### src/rtl/alu_rr_scheduler.sv
// ---------------------------------------------------------------------------
// alu_rr_scheduler
//   Two requesters share one WIDTH-bit, 8-op ALU through a round-robin
//   arbiter. The winning requester's opcode and operands are captured. The
//   op runs for one cycle. The tagged result is then held on a
//   valid/ready response port until the consumer accepts it.
//
// Ports
//   clk, rst_n          clock, asynchronous active-low reset
//   req0/op0/a0/b0      requester 0 request, opcode and operands
//   ack0                one-cycle pulse when requester 0 operands are captured
//   req1/op1/a1/b1      requester 1 request, opcode and operands
//   ack1                one-cycle pulse when requester 1 operands are captured
//   rsp_valid/rsp_ready response handshake
//   rsp_id              requester that owns the result
//   rsp_data, rsp_err   result; rsp_err flags divide-by-zero
//   busy                high while the scheduler is not idle
//
// Opcodes {c1,c2,c3}: 000 add, 001 sub, 010 mul, 011 div,
//                     100 and, 101 or, 110 xor, 111 not-a
// ---------------------------------------------------------------------------
module alu_rr_scheduler #(
    parameter int               WIDTH    = 4,
    parameter logic [WIDTH-1:0] DIV0_VAL = '1
) (
    input  logic             clk,
    input  logic             rst_n,
    input  logic             req0,
    input  logic [2:0]       op0,
    input  logic [WIDTH-1:0] a0,
    input  logic [WIDTH-1:0] b0,
    output logic             ack0,
    input  logic             req1,
    input  logic [2:0]       op1,
    input  logic [WIDTH-1:0] a1,
    input  logic [WIDTH-1:0] b1,
    output logic             ack1,
    output logic             rsp_valid,
    input  logic             rsp_ready,
    output logic             rsp_id,
    output logic [WIDTH-1:0] rsp_data,
    output logic             rsp_err,
    output logic             busy
);

    typedef enum logic [1:0] {
        IDLE = 2'd0,
        EXEC = 2'd1,
        RESP = 2'd2
    } state_t;

    state_t             state_reg;
    logic               last_grant_reg;
    logic               id_reg;
    logic [2:0]         op_reg;
    logic [WIDTH-1:0]   a_reg;
    logic [WIDTH-1:0]   b_reg;

    logic               winner;
    logic [WIDTH-1:0]   alu_data;
    logic               alu_err;
    logic [2*WIDTH-1:0] prod;

    // On a tie the requester that did not win last time gets the grant;
    // a lone request always wins.
    assign winner = (req0 & req1) ? ~last_grant_reg : req1;

    // ALU on the latched operands; every opcode value is decoded.
    always_comb begin
        alu_data = '0;
        alu_err  = 1'b0;
        prod     = {{WIDTH{1'b0}}, a_reg} * {{WIDTH{1'b0}}, b_reg};
        case (op_reg)
            3'b000: alu_data = a_reg + b_reg;
            3'b001: alu_data = a_reg - b_reg;
            3'b010: alu_data = prod[WIDTH-1:0];
            3'b011: begin
                if (b_reg == '0) begin
                    alu_data = DIV0_VAL;
                    alu_err  = 1'b1;
                end else begin
                    alu_data = a_reg / b_reg;
                end
            end
            3'b100: alu_data = a_reg & b_reg;
            3'b101: alu_data = a_reg | b_reg;
            3'b110: alu_data = a_reg ^ b_reg;
            3'b111: alu_data = ~a_reg;
        endcase
    end

    always_ff @(posedge clk or negedge rst_n) begin
        if (!rst_n) begin
            state_reg      <= IDLE;
            last_grant_reg <= 1'b1;  // requester 0 wins the first tie
            id_reg         <= 1'b0;
            op_reg         <= '0;
            a_reg          <= '0;
            b_reg          <= '0;
            ack0           <= 1'b0;
            ack1           <= 1'b0;
            rsp_valid      <= 1'b0;
            rsp_id         <= 1'b0;
            rsp_data       <= '0;
            rsp_err        <= 1'b0;
            busy           <= 1'b0;
        end else begin
            // Acks are single-cycle pulses raised only on the capture edge.
            ack0 <= 1'b0;
            ack1 <= 1'b0;
            case (state_reg)
                IDLE: begin
                    if (req0 | req1) begin
                        op_reg         <= winner ? op1 : op0;
                        a_reg          <= winner ? a1  : a0;
                        b_reg          <= winner ? b1  : b0;
                        id_reg         <= winner;
                        last_grant_reg <= winner;
                        ack0           <= ~winner;
                        ack1           <= winner;
                        busy           <= 1'b1;
                        state_reg      <= EXEC;
                    end
                end
                EXEC: begin
                    rsp_data  <= alu_data;
                    rsp_err   <= alu_err;
                    rsp_id    <= id_reg;
                    state_reg <= RESP;
                end
                RESP: begin
                    // First RESP cycle raises valid (result is already
                    // stable); afterwards wait for the consumer.
                    if (!rsp_valid) begin
                        rsp_valid <= 1'b1;
                    end else if (rsp_ready) begin
                        rsp_valid <= 1'b0;
                        busy      <= 1'b0;
                        state_reg <= IDLE;
                    end
                end
                default: begin
                    state_reg <= IDLE;
                    busy      <= 1'b0;
                    rsp_valid <= 1'b0;
                end
            endcase
        end
    end

endmodule
### config.mk
export PLATFORM = asap7
export DESIGN_NAME = alu_rr_scheduler
export DESIGN_NICKNAME = d
export VERILOG_FILES = /design/src/rtl/alu_rr_scheduler.sv
export SDC_FILE = /design/constraint.sdc
export NUM_CORES = 1
export LEC_CHECK = 0
export ABC_CLOCK_PERIOD_IN_PS = 270
export BUFFER_PORTS_ARGS = -buffer_cell BUFx4_ASAP7_75t_R
export CAP_MARGIN = 20
export CORE_ASPECT_RATIO = 0.75
export CORE_MARGIN = 1
export CORE_UTILIZATION = 30
export CORNER = BC
export CTS_BUF_LIST = BUFx2_ASAP7_75t_R
export DETAILED_ROUTE_END_ITERATION = 8
export PLACE_DENSITY_LB_ADDON = 0.2
export SYNTH_ARGS = -nofsm -noshare
export SYNTH_HDL_FRONTEND = slang
export SYNTH_SLANG_ARGS = --single-unit
export TNS_END_PERCENT = 5
### constraint.sdc
# times in ps, capacitances in fF
create_clock -name clk -period 270 [get_ports clk]
set_input_delay 54 -clock clk [delete_from_list [all_inputs] [get_ports clk]]
set_output_delay 54 -clock clk [all_outputs]
set_load 2 [all_outputs]
==> results of run 1 <==
-- power breakdown --
group / leakage (nW) / internal [mW] / switching (mW)
clock: 0.196 / 0.0180 / 0.0473
sequential: 2.99 / 0.247 / 0.0505
combinational: 18.1 / 0.610 / 0.592
total: 21.3 / 0.875 / 0.690
-- cells by family (layout without fill, tap and decap cells) --
| kind of cell | count (synthesis) | count (layout) | share of synthesized area |
|---|---|---|---|
| xor+xnor | 8 | 8 | 0.0412 |
| flops | 25 | 25 | 0.304 |
| other cells | 1 | 25 | 0.00141 |
| buf+inv | 58 | 107 | 0.104 |
| simple gates | 75 | 75 | 0.217 |
| compound gates | 79 | 79 | 0.300 |
| fa+ha+maj | 6 | 6 | 0.0323 |
-- routing by layer --
metal  share of wire  GRT usage  vias to the layer above
M1                 -          -                      979
M2              0.45      0.140                     1294
M3              0.44     0.0990                      145
M4             0.095     0.0200                       14
M5             0.020    0.00789                        0
M6                 0          0                        0
M7                 0          0                        -
-- area by class of cell --
class | instances | area (sq um)
fill | 553 | 62.3
multi-input combinational | 168 | 18.4
sequential | 25 | 9.48
timing repair buffer | 62 | 5.98
tap | 64 | 1.87
inverter | 41 | 1.85
tie | 25 | 1.09
clock buffer | 3 | 0.219
clock inverter | 1 | 0.0875
-- critical path: cells and delay by family (launching register included) --
kind                     cells  cell delay (ps)
AO/OA/AOI/OAI                4               70
XOR/XNOR                     4              100
adder cells (fa/ha/maj)      2               34
buffers and inverters        1               12
AND/OR/NAND/NOR              1               15
flip-flops                   1               49
-- metrics by stage --
stage	worst slack [ps]	utilization	hold WS (ps)	instance area [sq um]	TNS, ps
finish	-23.5	0.385	15.7	39.0	-23.8
global route	-33.2	0.385	14.9	39.0	-40.3
CTS	-25.1	0.385	16.7	39.0	-25.1
detailed placement	-19.1	0.381	38.7	38.6	-19.1
global placement	-17.4	0.381	38.2	38.6	-17.4
floorplan	-28.0	-	28.2	32.2	-28.0
-- repair_timing --
action / CTS / global route
setup endpoints to repair: 2 / 2
pin swaps: 1 / 0
resized for setup: 1 / 0
setup buffers: 0 / 0
-- cell usage in the layout, fill, tap and decap left out, types with 4 or more instances in the layout --
cell type / netlist / layout
INVx1: 39 / 39
BUFx4: 0 / 36
DFFASRHQNx1: 25 / 25
TIEHIx1: 1 / 25
BUFx3: 6 / 25
NAND2x1: 20 / 20
AOI21x1: 20 / 20
OA211x2: 19 / 19
AND3x1: 15 / 15
OR3x1: 13 / 13
AO21x1: 13 / 13
OA21x2: 10 / 10
NOR2x1: 10 / 10
XNOR2x2: 6 / 6
OR2x2: 5 / 5
AND2x2: 4 / 4
OAI21x1: 4 / 4
-- how the worst max path moves through the flow --
stage	startpoint	to	slack (ps)	cells past startpoint
detailed placement	op_reg[1]	rsp_data[3]	-19	12
floorplan	b_reg[0]	rsp_data[3]	-28	12
CTS	op_reg[1]	rsp_data[3]	-25	12
finish	op_reg[1]	rsp_data[3]	-24	12
global route	op_reg[1]	rsp_data[3]	-33	12
global placement	op_reg[1]	rsp_data[3]	-17	12
==> results.json, run 1 <==
{
  "yosysMostFrequentCell": "INVx1",
  "drt-m2-wl_microns": 297,
  "root_buffer": "BUFx2",
  "crit_top_cell": "XNOR2x2",
  "netlist_area_sq_um": 31.1,
  "fin_ws_ps": -23.5,
  "clk_path_buf_depth": 2,
  "hp-class": "primary input to asynchronous set/reset pin",
  "cp-end-kind": "register",
  "fin_nets": 356,
  "async_flop_share": 1.00,
  "critical_path_class": "register to register",
  "synth.yosys.seq_area_share": 0.304,
  "instances_no_fill": 389,
  "cts.htree.levels": 1,
  "power_density_nw_per_um2": 40200,
  "area_growth_pct": 25.2,
  "syn_inst": 252,
  "placementRows": 32,
  "ys_warn_count": 1,
  "drt_first_iter_violations": 29,
  "die_x_microns": 13.8,
  "drv_cap": 0,
  "drc": 0,
  "place.gp.congestion": 0.544,
  "vias_per_cell": 6.25,
  "slew_violations": 0,
  "worstPathArrival_ps": 320,
  "min_period_ps": 294,
  "vias": 2432,
  "cts_tree": "built",
  "wire_per_inst_microns": 1.70,
  "grt_usage": 0.0550,
  "drive_gt1_frac": 0.378,
  "synth_top_area_cell": "DFFASRHQNx1",
  "synth.area.top_cells": "DFFASRHQNx1 30%, AOI21x1 7.5%, OA211x2 7.1%, NAND2x1 5.6%, INVx1 5.5%",
  "grt-ovfl-total": 0,
  "n_antenna_cell": 0,
  "cp.required_ps": 296,
  "regToRegSetupSlack_ps": -24,
  "netlist.area_leader.share": 0.304,
  "dpl.hpwl_microns": 536,
  "final_hold_viol_count": 0,
  "reg2reg_from": "op_reg[1]",
  "post-route-period-util": 1.09,
  "initial_utilization": 0.307,
  "die_h_microns": 10.8,
  "clkTransAtPathRegs_ps": 35,
  "dieArea_sq_um": 149,
  "timing.fmax_ghz": 3.41,
  "ant_nets": 0,
  "power_mw": 1.57,
  "synth.avg_cell_area_sq_um": 0.124,
  "grt_pass1_vias": 2182,
  "dr_wl_m3_microns": 288,
  "outcome": "finished with violations",
  "yosys_most_used_dff": "DFFASRHQNx1",
  "slowest_stage": "DFFASRHQNx1",
  "ctsHoldBuffers": 0,
  "yosysUniqueCellTypes": 34,
  "ys_ff_latch": 25,
  "grt_max_degree": 26,
  "wl_m4_microns": 63,
  "worstReg2RegEnd": "rsp_data[3]",
  "dpl.cell_count": 385,
  "core-area_sq_um": 101,
  "numCtsBuffers": 3,
  "tightest_slew_ps": 72.8,
  "synthTopCellsByCount": "39 x INVx1, 25 x DFFASRHQNx1, 20 x AOI21x1, 20 x NAND2x1, 19 x OA211x2",
  "insertion_delay_ps": 39,
  "setup_violations": 2,
  "clock_sinks": 25,
  "max_slew_margin": 0.773,
  "crit_path_start_kind": "register",
  "drt_pass1_iterations": 3,
  "cp_max_fo": 2,
  "max_stage_delay_ps": 49,
  "ff2ff_path_depth": 12,
  "portBuffers": 36,
  "rsz0062_at_grt": "true",
  "io_pins": 37,
  "finalClockSkew_ps": 3.58,
  "routed_wl_microns": 662,
  "grt_first_pass_wirelength_microns": 1060,
  "path_cells": "NAND2x1, OA21x2, XNOR2x2, FAx1, INVx1, FAx1, XNOR2x2, XNOR2x2, XNOR2x2, OA211x2, AOI21x1, AO31x2",
  "ir_drop_uv": 5810,
  "violations": "setup timing",
  "p_leak_nw": 21.3
}
Power figures use the tool's default switching activity.
==> run 2: changes to the inputs <==
--- a/config.mk
+++ b/config.mk
@@ -14,8 +14,9 @@
 export CORNER = BC
 export CTS_BUF_LIST = BUFx2_ASAP7_75t_R
 export DETAILED_ROUTE_END_ITERATION = 8
+export MAX_ROUTING_LAYER = M5
 export PLACE_DENSITY_LB_ADDON = 0.2
 export SYNTH_ARGS = -nofsm -noshare
 export SYNTH_HDL_FRONTEND = slang
 export SYNTH_SLANG_ARGS = --single-unit
-export TNS_END_PERCENT = 5
+export TNS_END_PERCENT = 10
==> run 2 against run 1 <==
  * The flow still finishes with violations (setup timing)
  * Critical path depth did not move
  * Total power increased by 0.16%
  * Sequential cell count is the same
  * Combinational power about the same
  * Sequential share of layout area barely moved
  * Die area is the same
  * First-iteration DRC count grew to 2.7 times the previous value
  * Clock-buffer cell count unchanged
  * Maximum frequency fell by 0.74%
  * Hold slack gained 0.77 ps
  * Critical path type unchanged
==> results.json, run 2 (synthesis results as in run 1) <==
{
  "postCtsSetupRepairBufs": 0,
  "area_growth_pct": 25.2,
  "placementRows": 32,
  "slew_violations": 0,
  "p_leak_nw": 21.3,
  "cp_num_cells": 12,
  "timing.fmax_ghz": 3.38,
  "worstPathArrival_ps": 322,
  "cp_max_fo": 2,
  "violations": "setup timing",
  "critPathLaunch": "op_reg[1]",
  "cp-endpoint": "rsp_data[3]",
  "holdWs_ps": 16.5,
  "max_stage_delay_ps": 50,
  "fin_ws_ps": -25.7,
  "numCtsBuffers": 3,
  "p_seq_frac": 0.190,
  "slowest_stage": "DFFASRHQNx1",
  "ctsHoldBuffers": 0,
  "place.gp.congestion": 0.612,
  "setup_violations": 1,
  "clkTransAtPathRegs_ps": 37,
  "insertion_delay_ps": 40,
  "cts.htree.levels": 1,
  "io_pins": 37,
  "portBuffers": 36,
  "multi_input_area_sq_um": 18.4,
  "timing.critical_path.max_delay_family": "XOR/XNOR gates",
  "gr-max-usage-layer": "M2",
  "m4_usage": 0.0140,
  "regArea_sq_um": 9.48,
  "final_area_sq_um": 39.0,
  "max_slew_margin": 0.773,
  "grt_use_m2": 0.148,
  "worstReg2RegEnd": "rsp_data[3]",
  "vias_per_cell": 6.25,
  "power_density_nw_per_um2": 40200,
  "ir_drop_uv": 6070,
  "outcome": "finished with violations",
  "vias": 2432,
  "routed_wl_microns": 670,
  "clock_sinks": 25,
  "p_sw_mw": 0.691,
  "pwr-share-clk": 0.043,
  "nFillCells": 543,
  "grt_max_degree": 26,
  "swShare": 0.441,
  "dpl-instance-area_sq_um": 38.6,
  "grt_pass1_vias": 2254,
  "final_hold_viol_count": 0,
  "core-area_sq_um": 101,
  "grt_first_pass_wirelength_microns": 1090,
  "power_mw": 1.57,
  "grt_usage": 0.0734,
  "crit_path_start_kind": "register",
  "rsz0062_at_grt": "true",
  "critical_path_class": "register to register",
  "final_util": 0.385,
  "final_cell_mix": "39 x INVx1, 36 x BUFx4, 25 x DFFASRHQNx1, 25 x TIEHIx1, 25 x BUFx3",
  "hp-class": "primary input to asynchronous set/reset pin",
  "fin_nets": 356,
  "finalClockSkew_ps": 4.63,
  "drive_gt1_frac": 0.378,
  "tightest_slew_ps": 72.7,
  "cts_tree": "built",
  "path_cells": "NAND2x1, OA21x2, XNOR2x2, FAx1, INVx1, FAx1, XNOR2x2, XNOR2x2, XNOR2x2, OA211x2, AOI21x1, AO31x2",
  "dpl.hpwl_microns": 538,
  "crit_top_cell": "XNOR2x2",
  "wire_per_inst_microns": 1.72,
  "grt-ovfl-total": 0,
  "intPower_mw": 0.876,
  "drc": 0,
  "combPwrFrac": 0.767,
  "clk_path_buf_depth": 2,
  "reg2reg_from": "op_reg[1]",
  "post-route-period-util": 1.10,
  "regToRegSetupSlack_ps": -26,
  "root_buffer": "BUFx2",
  "cp-end-kind": "register",
  "die_h_microns": 10.8,
  "min_period_ps": 296,
  "drt_first_iter_violations": 77,
  "dieArea_sq_um": 149,
  "n_antenna_cell": 0,
  "final_common_cell": "INVx1",
  "drv_cap": 0,
  "cp.required_ps": 296,
  "ff2ff_path_depth": 12,
  "pre_cts_ws_ps": -18.5,
  "m3_usage": 0.102,
  "drt_pass1_iterations": 3,
  "cp_num_buf_inv": 1,
  "die_x_microns": 13.8,
  "ant_nets": 0,
  "initial_utilization": 0.307
}
run 2: worst min path at each step:
stage	depth (start not counted)	slack [ps]	endpoint	start
6_report	1	16	rsp_id	rst_n
5_1_grt	1	15	rsp_id	rst_n
4_1_cts	1	17	rsp_id	rst_n
3_5_place_dp	1	38	busy	busy
3_3_place_gp	1	38	busy	busy
2_1_floorplan	0	28	last_grant_reg	rst_n
run 2: power groups by stage:
stage	Clock (mW)	Combinational, mW	Sequential, mW
floorplan	0	0.974	0.311
global placement	0	1.20	0.303
detailed placement	0	1.20	0.304
CTS	0.0688	1.21	0.299
global route	0.0726	1.26	0.303
finish	0.0675	1.20	0.298
run 2: cell type report:
type | count | area share
timing repair buffer | 62 | 0.153
tap | 64 | 0.0479
sequential | 25 | 0.243
clock buffer | 3 | 0.00561
multi-input combinational | 168 | 0.472
tie | 25 | 0.0281
inverter | 41 | 0.0475
clock inverter | 1 | 0.00262
run 2: stage by stage:
step,setup TNS (ps),cells
final,-25.7,389
after CTS,-26.1,389
after floorplan,-28.0,276
after detailed placement,-18.5,385
after global placement,-17.4,385
after global routing,-43.1,389
run 2: repair_timing:
action / in CTS / in global routing
gates resized for setup: 1 / 0
pin swaps: 1 / 0
setup endpoints to repair: 2 / 2
run 2: routing by layer:
metal  routed length [microns]  vias to the layer above  part of all wire
M7                           0                        -                 0
M2                         318                     1335              0.47
M4                          38                       16             0.057
M6                           0                        0                 0
M1                           -                      979                 -
M3                         295                      102              0.44
M5                          18                        0             0.027
==> run 3: changes to the inputs <==
--- a/config.mk
+++ b/config.mk
@@ -16,6 +16,7 @@
 export DETAILED_ROUTE_END_ITERATION = 8
 export MAX_ROUTING_LAYER = M5
 export PLACE_DENSITY_LB_ADDON = 0.2
+export REMOVE_ABC_BUFFERS = 1
 export SYNTH_ARGS = -nofsm -noshare
 export SYNTH_HDL_FRONTEND = slang
 export SYNTH_SLANG_ARGS = --single-unit
==> run 3 against run 2 <==
  * Sequential cell count stayed put
  * Maximum frequency is 0.34% higher
  * The run still ends with setup timing unresolved
  * Largest cell class unchanged
  * Highest routed layer unchanged
  * Critical endpoint unchanged
  * Clock power is 9.3% lower
  * Hold slack worse by 1.1 ps
  * Global-route usage is 0.29 points higher
==> results.json, run 3 (synthesis results as in run 1) <==
{
  "m4_usage": 0.0190,
  "insertion_delay_ps": 38,
  "worstPathArrival_ps": 321,
  "min_period_ps": 295,
  "regArea_sq_um": 9.48,
  "vias_per_cell": 6.28,
  "clkTransAtPathRegs_ps": 34,
  "placementRows": 32,
  "final_util": 0.385,
  "ctsHoldBuffers": 0,
  "ant_nets": 0,
  "crit_path_start_kind": "register",
  "fin_ws_ps": -24.8,
  "wl_m4_microns": 50,
  "final_cell_mix": "39 x INVx1, 36 x BUFx4, 25 x DFFASRHQNx1, 25 x TIEHIx1, 25 x BUFx3",
  "final_common_cell": "INVx1",
  "die_h_microns": 10.8,
  "reg2reg_from": "b_reg[0]",
  "slew_violations": 0,
  "post-route-period-util": 1.09,
  "max_slew_margin": 0.772,
  "numCtsBuffers": 3,
  "root_buffer": "BUFx2",
  "power_density_nw_per_um2": 40200,
  "initial_utilization": 0.307,
  "dr_wl_m3_microns": 300,
  "rsz0062_at_grt": "true",
  "cp-end-kind": "register",
  "die_x_microns": 13.8,
  "cp.required_ps": 296,
  "cp-endpoint": "rsp_data[3]",
  "drt-m2-wl_microns": 324,
  "final_hold_viol_count": 0,
  "ir_drop_uv": 5720,
  "violations": "setup timing",
  "drt_pass1_iterations": 2,
  "finalClockSkew_ps": 4.18,
  "worstReg2RegEnd": "rsp_data[3]",
  "hp-class": "primary input to asynchronous set/reset pin",
  "area_growth_pct": 25.2,
  "n_antenna_cell": 0,
  "gr-max-usage-layer": "M2",
  "grt_use_m2": 0.151,
  "grt_usage": 0.0763,
  "clock_sinks": 25,
  "dpl.hpwl_microns": 550,
  "m3_usage": 0.108,
  "io_pins": 37,
  "tightest_slew_ps": 73.0,
  "regToRegSetupSlack_ps": -25,
  "drv_cap": 0,
  "vias": 2443,
  "grt_first_pass_wirelength_microns": 1120,
  "clk_path_buf_depth": 2,
  "instances_no_fill": 389,
  "wire_per_inst_microns": 1.77,
  "routed_wl_microns": 687,
  "p_leak_nw": 21.3,
  "place.gp.congestion": 0.614,
  "grt-ovfl-total": 0,
  "dpl.cell_count": 383,
  "cts.htree.levels": 1,
  "drt_first_iter_violations": 67,
  "ff2ff_path_depth": 12,
  "dieArea_sq_um": 149,
  "portBuffers": 36,
  "critical_path_class": "register to register",
  "cts_tree": "built",
  "nFillCells": 533,
  "multi_input_area_sq_um": 18.4,
  "core-area_sq_um": 101,
  "timing.fmax_ghz": 3.39,
  "cp_max_fo": 2,
  "holdWs_ps": 15.4,
  "critPathLaunch": "b_reg[0]",
  "grt_pass1_vias": 2292,
  "pre_cts_ws_ps": -24.5,
  "grt_max_degree": 26,
  "outcome": "finished with violations",
  "setup_violations": 2,
  "drive_gt1_frac": 0.378,
  "drc": 0,
  "fin_nets": 356
}
run 3: changes by cell type in the layout (fill, tap and decap cells not counted):
cell    before  now
BUFx4f       1    0
BUFx6f       0    1
INVx2        1    2
INVx5        1    0
run 3: repair_timing:
action                     CTS  global route
resized for setup            2             0
pin swaps                    5             0
setup buffers                2             0
setup endpoints to repair    2             2
run 3: worst min-delay path by stage:
| stage | start | endpoint | depth (start not counted) |
|---|---|---|---|
| after floorplan | rst_n | last_grant_reg | 0 |
| after global placement | busy | busy | 1 |
| after detailed placement | busy | busy | 1 |
| after CTS | rst_n | a_reg[3] | 1 |
| after global routing | rst_n | a_reg[3] | 1 |
| final | rst_n | a_reg[3] | 1 |
run 3: stage by stage:
step	power, mW	setup TNS (ps)	cell area (sq um)
2_1_floorplan	1.24	-97.1	30.8
3_3_place_gp	1.50	-22.2	38.4
3_5_place_dp	1.50	-25.0	38.4
4_1_cts	1.57	-29.7	39.0
5_1_grt	1.63	-44.7	39.0
6_report	1.57	-29.2	39.0
run 3: cell type report:
class                      instances  area share
sequential                        25       0.243
tie                               25      0.0281
inverter                          41      0.0475
tap                               64      0.0479
clock inverter                     1     0.00150
clock buffer                       3     0.00561
timing repair buffer              62       0.154
multi-input combinational        168       0.472
run 3: routing by layer:
layer | part of all wire | vias to the layer above
M1 | - | 979
M2 | 0.47 | 1327
M3 | 0.44 | 119
M4 | 0.073 | 18
M5 | 0.016 | 0
M6 | 0 | 0
M7 | 0 | -
run 3: critical path, cell delays in order, from the launching register on:
cell and delay [ps]:
DFFASRHQNx1 58, INVx4 8, OA21x2 16, XNOR2x2 26, FAx1 16, INVx1 12, FAx1 19, XNOR2x2 29
XNOR2x2 21, XNOR2x2 24, OA211x2 23, AOI21x1 10, AO31x2 20
run 3: where the power goes:
| group | leakage [nW] | internal, mW | switching, mW |
|---|---|---|---|
| registers | 2.99 | 0.247 | 0.0510 |
| logic | 18.2 | 0.610 | 0.595 |
| clock network | 0.163 | 0.0166 | 0.0446 |
| total | 21.3 | 0.874 | 0.691 |
